### config.mk
export PLATFORM = ihp-sg13g2
export DESIGN_NAME = pdm_cic_decim
export DESIGN_NICKNAME = d
export VERILOG_FILES = /design/src/rtl/pdm_cic_decim.sv
export SDC_FILE = /design/constraint.sdc
export NUM_CORES = 1
export LEC_CHECK = 0
export BUFFER_PORTS_ARGS = -buffer_cell sg13g2_buf_2
export CAP_MARGIN = 10
export CORE_UTILIZATION = 40
export CTS_CLUSTER_SIZE = 8
export DETAILED_ROUTE_END_ITERATION = 10
export SLEW_MARGIN = 5
export SYNTH_ARGS = -nofsm -noshare
export SYNTH_HDL_FRONTEND = slang
export SYNTH_SLANG_ARGS = --single-unit
export TNS_END_PERCENT = 100
### constraint.sdc
create_clock -name clk -period 2.69 [get_ports clk]
set_input_delay 0.1345 -clock clk [delete_from_list [all_inputs] [get_ports clk]]
set_output_delay 0.1345 -clock clk [all_outputs]
set_load 0.02 [all_outputs]
### src/rtl/pdm_cic_decim.sv
// rtl/pdm_cic_decim.sv - 3rd-order CIC PDM-to-PCM decimator
// Optional DC-blocking high-pass after the output shift when PDM_DC_BLOCK_EN is defined.
module pdm_cic_decim #(
  parameter int DECIM = 64,
  parameter int OUT_W = 16
) (
  input  logic                    clk,
  input  logic                    resetn,
  input  logic                    en,
  input  logic                    pdm_data,
  input  logic                    pdm_valid,
  output logic signed [OUT_W-1:0] pcm_data,
  output logic                    pcm_valid
);

  localparam int LOG_D = $clog2(DECIM);
  localparam int ACC_W = 2 + 3 * LOG_D;
  localparam int EXT_W = (ACC_W > OUT_W) ? ACC_W : OUT_W;
  localparam int SHR   = (ACC_W >= OUT_W) ? (ACC_W - OUT_W) : 0;
  localparam int SHL   = (ACC_W < OUT_W) ? (OUT_W - ACC_W) : 0;

  logic signed [ACC_W-1:0] x_in;
  logic signed [ACC_W-1:0] i1, i2, i3;
  logic signed [ACC_W-1:0] d1, d2, d3;
  logic signed [ACC_W-1:0] c1, c2, c3_diff;
  logic signed [EXT_W-1:0] c3_ext;
  logic signed [OUT_W-1:0] pcm_next;
  logic [LOG_D-1:0]        dcnt;
  logic [1:0]              warm;
  logic                    v0, v1, v2;

  assign x_in     = pdm_data ? ACC_W'(1) : '1;
  assign c3_diff  = c2 - d3;
  assign c3_ext   = EXT_W'(c3_diff);
  assign pcm_next = OUT_W'((c3_ext >>> SHR) <<< SHL);

`ifdef PDM_DC_BLOCK_EN
  localparam int DC_W = OUT_W + 8;
  logic signed [OUT_W-1:0] c3;
  logic                    v3;
  logic signed [DC_W-1:0]  dc_x, dc_x1, dc_y1, dc_y;

  // Input is scaled up by 2^8 so the leak term keeps fractional precision.
  assign dc_x = {c3, 8'b0};
  assign dc_y = dc_x - dc_x1 + dc_y1 - (dc_y1 >>> 8);
`endif

  always_ff @(posedge clk or negedge resetn) begin
    if (!resetn) begin
      i1        <= '0;
      i2        <= '0;
      i3        <= '0;
      d1        <= '0;
      d2        <= '0;
      d3        <= '0;
      c1        <= '0;
      c2        <= '0;
      dcnt      <= '0;
      warm      <= '0;
      v0        <= 1'b0;
      v1        <= 1'b0;
      v2        <= 1'b0;
      pcm_data  <= '0;
      pcm_valid <= 1'b0;
`ifdef PDM_DC_BLOCK_EN
      c3        <= '0;
      v3        <= 1'b0;
      dc_x1     <= '0;
      dc_y1     <= '0;
`endif
    end else if (!en) begin
      // Disable wins over a coincident strobe; pcm_data keeps the last sample.
      i1        <= '0;
      i2        <= '0;
      i3        <= '0;
      d1        <= '0;
      d2        <= '0;
      d3        <= '0;
      c1        <= '0;
      c2        <= '0;
      dcnt      <= '0;
      warm      <= '0;
      v0        <= 1'b0;
      v1        <= 1'b0;
      v2        <= 1'b0;
      pcm_valid <= 1'b0;
`ifdef PDM_DC_BLOCK_EN
      c3        <= '0;
      v3        <= 1'b0;
      dc_x1     <= '0;
      dc_y1     <= '0;
`endif
    end else begin
      if (pdm_valid) begin
        i1   <= i1 + x_in;
        i2   <= i2 + i1;
        i3   <= i3 + i2;
        dcnt <= dcnt + LOG_D'(1);
      end
      v0 <= pdm_valid && (dcnt == LOG_D'(DECIM - 1));
      v1 <= v0;
      v2 <= v1;

      if (v0) begin
        c1 <= i3 - d1;
        d1 <= i3;
      end
      if (v1) begin
        c2 <= c1 - d2;
        d2 <= c1;
      end

`ifdef PDM_DC_BLOCK_EN
      v3 <= 1'b0;
      if (v2) begin
        d3 <= c2;
        if (warm == 2'd3) begin
          v3 <= 1'b1;
          c3 <= pcm_next;
        end else begin
          warm <= warm + 2'd1;
        end
      end
      pcm_valid <= v3;
      if (v3) begin
        dc_x1    <= dc_x;
        dc_y1    <= dc_y;
        pcm_data <= dc_y[DC_W-1 -: OUT_W];
      end
`else
      pcm_valid <= 1'b0;
      if (v2) begin
        d3 <= c2;
        // The first three comb outputs carry start-up transients.
        if (warm == 2'd3) begin
          pcm_valid <= 1'b1;
          pcm_data  <= pcm_next;
        end else begin
          warm <= warm + 2'd1;
        end
      end
`endif
    end
  end

endmodule

Word-level counts from Yosys, hierarchy flattened. Cells that the tools add are included.

Flip-flop bits (word level): 188. Bits of input ports: 5. Output and inout bits: 17.

Add/subtract/negate cells: 8. Equal/unequal tests: 7. Mux-type cells: 28. Reductions and logical operators: 3.

Operators by type and width (count): $mux W20 (17); $add A20 B20 Y20 (3); $sub A20 B20 Y20 (3); $mux W6 (2); $ne A2 B1 Y1 const B (4); $add A6 B1 Y6 const B (1); $eq A6 B6 Y1 const B (1); $mux W1 (6); $mux W2 (3); $reduce_and A3 Y1 (1); $add A2 B1 Y2 const B (1); $eq A2 B2 Y1 const B (1); $ne A2 B2 Y1 const B (1); $reduce_and A2 Y1 (1); $logic_and A1 B1 Y1 (1).

Longest topological paths before layout. Gate-level depths: netlist (run 1).

Depth in word-level cells: 4. Depth in mapped cells: 15.

Worst setup path after synthesis (run 1). OpenSTA, ideal clock, no wires.

Kind: register to register. From: reg i2[0]. To: reg i2[19]. Data arrival time: 1.945 ns. Data required time: 2.570 ns. Slack: 0.625 ns. Stages on the path, launching flop included: 16. Path buffers: 2. Cell sequence: dfrbpq_1 buf_16 and3_1 o21ai_1 o21ai_1 a221oi_1 buf_4 a221oi_1 o21ai_1 or3_1 a221oi_1 a21oi_2 a21oi_2 xor2_1 nand4_1 nand2b_1.

Word-level cells in the longest chain between the ends: 3.

RTL lines: start, declared (RTL line 23) `logic signed [ACC_W-1:0] i1, i2, i3;`; start signal, assigned (RTL line 96) `i2 <= i2 + i1;`; $add A20 B20 Y20 (RTL line 96); $mux W20 (RTL line 94) `if (pdm_valid) begin`; $mux W20 (RTL line 71) `end else if (!en) begin`.

No other way between the ends. The select of a mux whose other input is x is not followed. A chain may end at the register's enable or synchronous reset.

Worst setup path after layout (run 1). Ends and elaborated chain as after synthesis.

==> results of run 1 <==
==> report_power, final <==
| part | internal, µW | total, µW | switching [µW] |
|---|---|---|---|
| combinational | 196 | 469 | 272 |
| clock | 1770 | 2640 | 871 |
| sequential | 3900 | 3980 | 82.8 |
| total | 5860 | 7090 | 1230 |
==> through the flow <==
| stage | total power, µW | setup slack, ns | utilization (%) | area, µm² | hold WS (ns) |
|---|---|---|---|---|---|
| final | 7090 | 0.328 | 43.3 | 24200 | 0.0840 |
| after global routing | 7320 | 0.153 | 43.3 | 24200 | 0.0785 |
| after CTS | 7140 | 0.351 | 43.3 | 24200 | 0.0691 |
| after detailed placement | 4480 | 0.365 | 40.5 | 22600 | 0.275 |
| after global placement | 4470 | 0.409 | 40.5 | 22600 | 0.270 |
| after floorplan | 4400 | 0.625 | - | 22700 | 0.232 |
==> cell type report <==
type	instances	area, µm²	share of cell area, %
sequential	188	9210	38.1
timing repair buffer	148	1120	4.65
inverter	69	377	1.56
clock buffer	49	1500	6.23
multi-input combinational	1244	11900	49.3
clock inverter	4	21.8	0.0901
==> worst max-delay path, stage by stage (launching register included) <==
cell,delay [ns]
dfrbpq_1,0.26
and3_1,0.16
o21ai_1,0.11
o21ai_1,0.18
a221oi_1,0.24
a221oi_1,0.22
o21ai_1,0.14
or3_1,0.15
a221oi_1,0.26
a21oi_2,0.13
a21oi_2,0.08
xor2_1,0.13
nand4_1,0.13
nand2b_1,0.06
==> path summary, 6_finish.rpt <==
| kind | start | end |
|---|---|---|
| worst max-delay path | i2[0] | i2[19] |
| worst min-delay path | pdm_valid | i1[7] |
| worst max register to register | i2[0] | i2[19] |
| worst min register to register | pcm_data[13] | pcm_data[13] |
| max in group asynchronous | resetn | i3[8] |
| min in group asynchronous | resetn | c1[17] |
==> metal layers <==
metal	wire, µm	GRT usage [%]	vias to the layer above
Metal2	18600	15.2	4442
Metal3	14600	9.67	154
Metal5	0	0	-
Metal4	794	0.0115	0
Metal1	-	-	5614
==> registers in the layout (all words and copies together), names as in the netlist <==
name       count
c1            20
c2            20
d1            20
d2            20
d3            20
i1            20
i2            20
i3            20
pcm_data      16
dcnt           6
warm           2
pcm_valid      1
v0             1
v1             1
v2             1
==> synth_stat cells (all sizes together) (35+ instances only) <==
cell type / count / share of area, %
nand2: 278 / 8.9
nand2b: 76 / 3.1
o21ai: 110 / 4.4
a21oi: 164 / 6.6
buf: 133 / 5.4
inv: 69 / 1.7
nor2: 182 / 5.8
xor2: 57 / 3.6
xnor2: 125 / 8.0
nor3: 41 / 1.6
dfrbpq: 188 / 40
nor2b: 35 / 1.4
==> repair_timing <==
action | in CTS | in global routing
endpoints found under the setup margin | 0 | 0
endpoints found under the hold margin | 1 | 0
hold buffers | 1 | 0
gates resized for setup | 0 | 0
==> cells by family (layout without fill, tap and decap cells) <==
| kind of cell | count (synthesis) | in the layout | share of synthesized area (%) |
|---|---|---|---|
| AO/OA/AOI/OAI | 335 | 335 | 14.5 |
| multiplexers | 4 | 4 | 0.319 |
| buffers and inverters | 202 | 270 | 7.10 |
| flip-flops | 188 | 188 | 40.5 |
| XOR/XNOR | 182 | 182 | 11.6 |
| AND/OR/NAND/NOR | 723 | 723 | 26.0 |
==> impl_metrics.csv, run 1 <==
group,metric,value,unit
drt,drtIter0Drc,383,
sta,fin_setup_tns,0,ns
status,violations,"max-fanout violations",
sta,timing.final.crit_share,87.8,%
floorplanning,fp-row-count,62,
place,dp.final_hpwl,25700,µm
worst_setup_path,crit_arrival,2.61,ns
clocking,cts_tree,"built",
floorplanning,die_area,74800,µm²
clocking,clk_pin_slew,0.03,ns
power_and_ir_drop,powerDensity,293,nW/µm²
floorplanning,die_w,273,µm
sta,drv_fanout,1,
sta,setup-violations-final,0,
drt,routedWlPerCell,20.0,µm
clocking,clkLatencyLatePin,0.37,ns
worst_setup_path,critPathRequiredTime,2.94,ns
global_route,overflow,0,
logic_synthesis,syn_area,22700,µm²
logic_synthesis,ys.warnings.count,1,
sta,finalHoldViolations,0,
sta,slew_headroom,82.9,%
place,gp_congestion,0.441,
clocking,cts_root_buf,"buf_8",
final_layout,num-fill-cells,3442,
logic_synthesis,synth_fp_nets,1639,
final_layout,n_antenna_cell,0,
clocking,cts_buffers,49,
worst_setup_path,end_kind,"flop",
drt,vias,10200,
logic_synthesis,synth_seq_cells,188,
place,place_inst,1648,
logic_synthesis,ys_seq_area_share,40.5,%
logic_synthesis,syn_inst,1634,
clocking,clock_path_buffers,3,
clocking,cts.sinks,188,
floorplanning,start_util,40.8,%
logic_synthesis,synthFlopType,"dfrbpq_1",
job,drv_cap,0,
global_route,grt_first_pass_wirelength,57400,µm
final_layout,final_common_cell,"nand2_1",
floorplanning,coreArea,55800,µm²
final_layout,final_cell_count_no_fill,1702,
final_layout,area_growth,6.21,%
worst_setup_path,worstPathMaxFanout,8,
logic_synthesis,synth.distinct_cells,35,
worst_setup_path,critical_path_class,"reg2reg",
global_route,grt_pass1_vias,10100,
status,status,"complete, but fails checks",
final_layout,fin_nets,1705,
drt,first_pass_iters,5,
sta,final-max-slew-violation-count,0,
sta,finClkSkew,0.00524,ns
sta,worstMarginPinSlew,0.429,ns
hold_path,whs_path_depth,4,
sta,fmax,423,MHz
worst_setup_path,r2r_cells,13,
power_and_ir_drop,p_leak,2.08,µW
hold_path,hp-class,"in2reg",
floorplanning,ios,22,
floorplanning,nWellTaps,0,
drt,postRouteAntennaNets,0,
floorplanning,die_height,273,µm
global_route,antenna_found_initial,0,
clocking,h-tree-depth,5,
sta,rsz0062_at_grt,"false",
clocking,cts_setup_buffers,0,
global_route,grt_max_degree,17,
final_layout,drive_gt1_share,4.70,%
final_layout,mostFrequentLayoutCells,"nand2_1 (278), dfrbpq_1 (188), nor2_1 (180), a21oi_1 (160)",
global_route,gr-usage-all-layers,6.09,%
place,io_buffers,21,
drt,drc,0,
power_and_ir_drop,peakVddDrop,4.28,mV
worst_setup_path,start_kind,"flop",
logic_synthesis,syn_area_per_cell,13.9,µm²
sta,min_period,2.36,ns
drt,post_drt_via_cell_ratio,6.00,
drt,wl,34000,µm
worst_setup_path,r2r_slack,0.33,ns
Power figures use the tool's default switching activity.
==> run 2: changes to the inputs <==
==> constraint.sdc (replaced) <==
create_clock -name clk -period 2.9 [get_ports clk]
set_input_delay 0.145 -clock clk [delete_from_list [all_inputs] [get_ports clk]]
set_output_delay 0.145 -clock clk [all_outputs]
set_load 0.02 [all_outputs]
==> impl_metrics.csv, run 2 (synthesis results as in run 1) <==
group,metric,value,unit
final_layout,fin_nets,1704,
sta,rsz0062_at_grt,"false",
drt,postRouteAntennaNets,0,
worst_setup_path,end_kind,"flop",
job,drv_cap,0,
clocking,cts_tree,"built",
sta,drv_fanout,1,
global_route,grt_pass1_vias,9962,
floorplanning,die_w,273,µm
clocking,clkLatencyLatePin,0.38,ns
sta,worstMarginPinSlew,0.348,ns
worst_setup_path,critPathRequiredTime,3.15,ns
sta,finClkSkew,0.0111,ns
worst_setup_path,crit_top_cell,"a221oi_1",
worst_setup_path,critical_path_class,"reg2reg",
power_and_ir_drop,peakVddDrop,5.52,mV
drt,drc,0,
worst_setup_path,cp_top_family,"compound AO/OA/AOI/OAI gates",
drt,wl_metal4,775,µm
global_route,grt_first_pass_wirelength,57000,µm
worst_setup_path,start_kind,"flop",
floorplanning,ios,22,
drt,post_drt_via_cell_ratio,6.02,
sta,timing.final.crit_share,82.6,%
final_layout,multi_input_area,11900,µm²
sta,fin_setup_tns,0,ns
floorplanning,nWellTaps,0,
place,dp.final_hpwl,25800,µm
final_layout,mostFrequentLayoutCells,"nand2_1 (278), dfrbpq_1 (188), nor2_1 (180), a21oi_1 (160), xnor2_1 (125)",
drt,routedWlPerCell,20.1,µm
final_layout,final_common_cell,"nand2_1",
sta,slew_headroom,86.1,%
clocking,cts_buffers,49,
floorplanning,start_util,40.8,%
status,violations,"max-fanout violations",
drt,dr_wl_metal3,14600,µm
drt,vias,10200,
drt,wl,34200,µm
worst_setup_path,cp_cell_sequence,"buf_1 > nor2_1 > a21o_1 > nor4_1 > a221oi_1 > a221oi_1 > nor4_1 > or3_1 > a221oi_1 > a21oi_2 > a21oi_2 > xor2_1 > nand4_1 > nand2b_1",
final_layout,regArea,9210,µm²
drt,first_pass_iters,5,
final_layout,final_cell_count_no_fill,1701,
place,place_inst,1647,
worst_setup_path,cpPeakStageDelay,0.24,ns
final_layout,num-fill-cells,3413,
global_route,antenna_found_initial,0,
sta,fmax,418,MHz
sta,final-max-slew-violation-count,0,
global_route,gr-usage-all-layers,6.07,%
hold_path,hp-class,"in2async",
power_and_ir_drop,p_leak,2.08,µW
worst_setup_path,worstPathMaxFanout,6,
final_layout,area_growth,6.18,%
power_and_ir_drop,power.total,6590,µW
worst_setup_path,slowest_stage,"a221oi_1",
place,io_buffers,21,
final_layout,n_antenna_cell,0,
clocking,cts_root_buf,"buf_8",
final_layout,drive_gt1_share,4.76,%
status,status,"complete, but fails checks",
floorplanning,die_height,273,µm
worst_setup_path,crit_buf_inv,1,
clocking,cts.sinks,188,
sta,setup-violations-final,0,
sta,min_period,2.39,ns
clocking,clock_path_buffers,3,
global_route,grt_max_degree,17,
place,gp_congestion,0.444,
clocking,clk_pin_slew,0.03,ns
clocking,h-tree-depth,5,
floorplanning,fp-row-count,62,
floorplanning,coreArea,55800,µm²
drt,drtIter0Drc,437,
global_route,overflow,0,
worst_setup_path,crit_arrival,2.65,ns
clocking,cts_setup_buffers,0,
drt,metal2_length,18900,µm
sta,finalHoldViolations,0,
power_and_ir_drop,powerDensity,273,nW/µm²
floorplanning,die_area,74800,µm²
final_layout,post-route-util,43.3,%
==> run 2: final timing paths <==
check / slack, ns / cells after the start / end / from
worst max-delay path: 0.51 / 14 / i2[19] / i1[5]
worst min-delay path: 0.02 / 1 / c1[17] / resetn
worst max register to register: 0.51 / 14 / i2[19] / i1[5]
worst min register to register: 0.28 / 2 / pcm_data[4] / pcm_data[4]
max in group asynchronous: 2.02 / 5 / pcm_data[1] / resetn
min in group clk: 0.05 / 4 / i1[6] / pdm_valid
==> run 2: power breakdown <==
part / internal [µW] / switching, µW / total [µW]
registers: 3610 / 75.8 / 3690
logic: 182 / 257 / 439
clock network: 1640 / 817 / 2460
total: 5440 / 1150 / 6590
==> run 2: metrics by stage <==
stage / hold slack [ns] / instance area, µm² / setup WS, ns
2_1_floorplan: 0.242 / 22700 / 0.835
3_3_place_gp: 0.270 / 22600 / 0.612
3_5_place_dp: 0.275 / 22600 / 0.536
4_1_cts: 0.00976 / 24100 / 0.517
5_1_grt: 0.0187 / 24100 / 0.327
6_report: 0.0247 / 24100 / 0.505
==> run 2: what timing repair did <==
action	4_1_cts	5_1_grt
resized for setup	0	0
hold endpoints to repair	1	0
hold buffers	1	0
==> run 2: area by class of cell <==
cell class                 count  share of cell area [%]
sequential                   188                    38.1
timing repair buffer         147                    4.63
clock buffer                  49                    6.23
clock inverter                 4                  0.0902
inverter                      69                    1.56
multi-input combinational   1244                    49.4
==> run 2: worst register-to-register path: cells and delay by family (launching register included) <==
kind / cells / stage delay [ns]
AO/OA/AOI/OAI: 6 / 1.04
XOR/XNOR: 1 / 0.14
buffers and inverters: 1 / 0.16
flip-flops: 1 / 0.23
AND/OR/NAND/NOR: 6 / 0.70
==> run 2: routing by layer <==
metal	part of all wire [%]	up-vias	global-route usage [%]
Metal1	-	5605	-
Metal2	55	4472	15.3
Metal3	43	157	9.56
Metal4	2.3	0	0.00574
Metal5	0	-	0
==> run 3: changes to the inputs <==
==> constraint.sdc (replaced) <==
create_clock -name clk -period 2.5 [get_ports clk]
set_input_delay 0.125 -clock clk [delete_from_list [all_inputs] [get_ports clk]]
set_output_delay 0.125 -clock clk [all_outputs]
set_load 0.02 [all_outputs]
==> impl_metrics.csv, run 3 (synthesis results as in run 1) <==
group,metric,value,unit
sta,slew_headroom,85.4,%
sta,min_period,2.27,ns
worst_setup_path,end_kind,"flop",
global_route,grt_max_degree,17,
floorplanning,die_w,273,µm
floorplanning,die_area,74800,µm²
clocking,cts_buffers,49,
final_layout,final_common_cell,"nand2_1",
sta,finalHoldViolations,0,
sta,fin_ws,0.226,ns
worst_setup_path,crit_arrival,2.52,ns
hold_path,hold_end,"i1[5]",
status,status,"complete, but fails checks",
clocking,cts.sinks,188,
drt,first_pass_iters,5,
job,drv_cap,0,
sta,timing.final.crit_share,91.0,%
sta,worstMarginPinSlew,0.367,ns
global_route,grt_first_pass_wirelength,56900,µm
power_and_ir_drop,p_leak,2.08,µW
hold_path,hp-start,"pdm_data",
worst_setup_path,worstPathMaxFanout,8,
sta,drv_fanout,1,
drt,wl_metal4,848,µm
power_and_ir_drop,clkPwrFrac,37.2,%
final_layout,regArea,9210,µm²
clocking,cts_resized,0,
drt,dr_wl_metal3,14200,µm
power_and_ir_drop,sw_frac_of_total,17.3,%
place,post-place-ws,0.190,ns
drt,routedWlPerCell,20.0,µm
worst_setup_path,r2r_slack,0.23,ns
global_route,antenna_found_initial,0,
worst_setup_path,r2r-start,"i2[0]",
drt,drtIter0Drc,379,
global_route,grt_use_metal2,15.4,%
global_route,use_metal4,0,%
sta,final-max-slew-violation-count,0,
global_route,grt.busiest_layer,"Metal2",
clocking,clkLatencyLatePin,0.37,ns
global_route,gr-usage-all-layers,6.07,%
final_layout,drive_gt1_share,4.98,%
floorplanning,start_util,40.8,%
worst_setup_path,rr_endpoint,"i2[19]",
power_and_ir_drop,peakVddDrop,7.09,mV
sta,finClkSkew,0.00632,ns
clocking,clock_path_buffers,3,
clocking,cts_tree,"built",
place,io_buffers,21,
floorplanning,ios,22,
drt,vias,10200,
floorplanning,coreArea,55800,µm²
power_and_ir_drop,pwr-share-seq,56.1,%
worst_setup_path,critPathRequiredTime,2.75,ns
hold_path,whs_path_depth,6,
worst_setup_path,start_kind,"flop",
final_layout,fin_area,24200,µm²
place,dp.final_hpwl,25600,µm
drt,metal2_length,19100,µm
power_and_ir_drop,combPwrFrac,6.7,%
drt,wl,34100,µm
hold_path,hp-class,"in2reg",
sta,fmax,440,MHz
sta,setup-violations-final,0,
worst_setup_path,crit_start,"i2[0]",
place,gp_congestion,0.442,
worst_setup_path,critical_path_class,"reg2reg",
floorplanning,nWellTaps,0,
global_route,grt_use_metal3,9.41,%
final_layout,num-fill-cells,3440,
floorplanning,die_height,273,µm
global_route,overflow,0,
clocking,h-tree-depth,5,
drt,postRouteAntennaNets,0,
clocking,cts_root_buf,"buf_8",
final_layout,final_cell_count_no_fill,1706,
final_layout,multi_input_area,11900,µm²
place,dpl_cell_area,22600,µm²
status,violations,"max-fanout violations",
final_layout,mostFrequentLayoutCells,"nand2_1 (278), dfrbpq_1 (188), nor2_1 (180), a21oi_1 (160), xnor2_1 (125)",
floorplanning,fp-row-count,62,
power_and_ir_drop,power.internal,6310,µW
drt,post_drt_via_cell_ratio,5.97,
global_route,grt_pass1_vias,9887,
power_and_ir_drop,p_sw,1320,µW
clocking,clk_pin_slew,0.03,ns
power_and_ir_drop,powerDensity,315,nW/µm²
final_layout,fin_nets,1709,
place,place_inst,1647,
final_layout,n_antenna_cell,0,
drt,drc,0,
final_layout,area_growth,6.50,%
worst_setup_path,r2r_cells,14,
run 3: how the worst max path moves through the flow:
stage | end | slack (ns)
after floorplan | i2[19] | 0.44
after global placement | i2[19] | 0.22
after detailed placement | i2[19] | 0.19
after CTS | i2[19] | 0.18
after global routing | i2[19] | -0.02
final | i2[19] | 0.23
run 3: layout make-up:
cell class | instances | share of cell area, %
Clock buffer | 49 | 6.21
Clock inverter | 4 | 0.0899
Inverter | 69 | 1.56
Multi-Input combinational cell | 1244 | 49.2
Sequential cell | 188 | 38.0
Timing Repair Buffer | 152 | 4.91
run 3: power groups by stage:
stage / clock network, µW / registers, µW / logic (µW)
after floorplan: 0 / 4250 / 480
after global placement: 0 / 4310 / 495
after detailed placement: 0 / 4320 / 507
after CTS: 2900 / 4280 / 513
after global routing: 3010 / 4290 / 574
final: 2840 / 4280 / 511
run 3: worst max-delay path: stages (launching register included):
cell and delay (ns):
dfrbpq_1 0.25, and3_1 0.16, o21ai_1 0.10, o21ai_1 0.18, a221oi_1 0.12, buf_2 0.13, a221oi_1 0.19, nor4_1 0.12
or3_1 0.16, a221oi_1 0.23, a21oi_2 0.13, a21oi_2 0.08, xor2_1 0.13, nand4_1 0.13, nand2b_1 0.06
run 3: per-layer routing:
metal | vias up | part of all wire (%)
Metal5 | - | 0
Metal4 | 0 | 2.5
Metal3 | 147 | 42
Metal2 | 4413 | 56
Metal1 | 5620 | -
run 3: repair_timing:
action	in CTS	in global routing
hold buffers	3	0
setup buffers	0	3
setup endpoints to repair	0	4
hold endpoints to repair	5	0
run 3: through the flow:
step	utilization (%)	hold WS (ns)	power, µW	setup TNS (ns)
finish	43.4	0.195	7630	0
global route	43.4	0.198	7880	-0.0172
CTS	43.4	0.164	7690	0
detailed placement	40.5	0.275	4820	0
global placement	40.5	0.270	4810	0
floorplan	-	0.222	4730	0
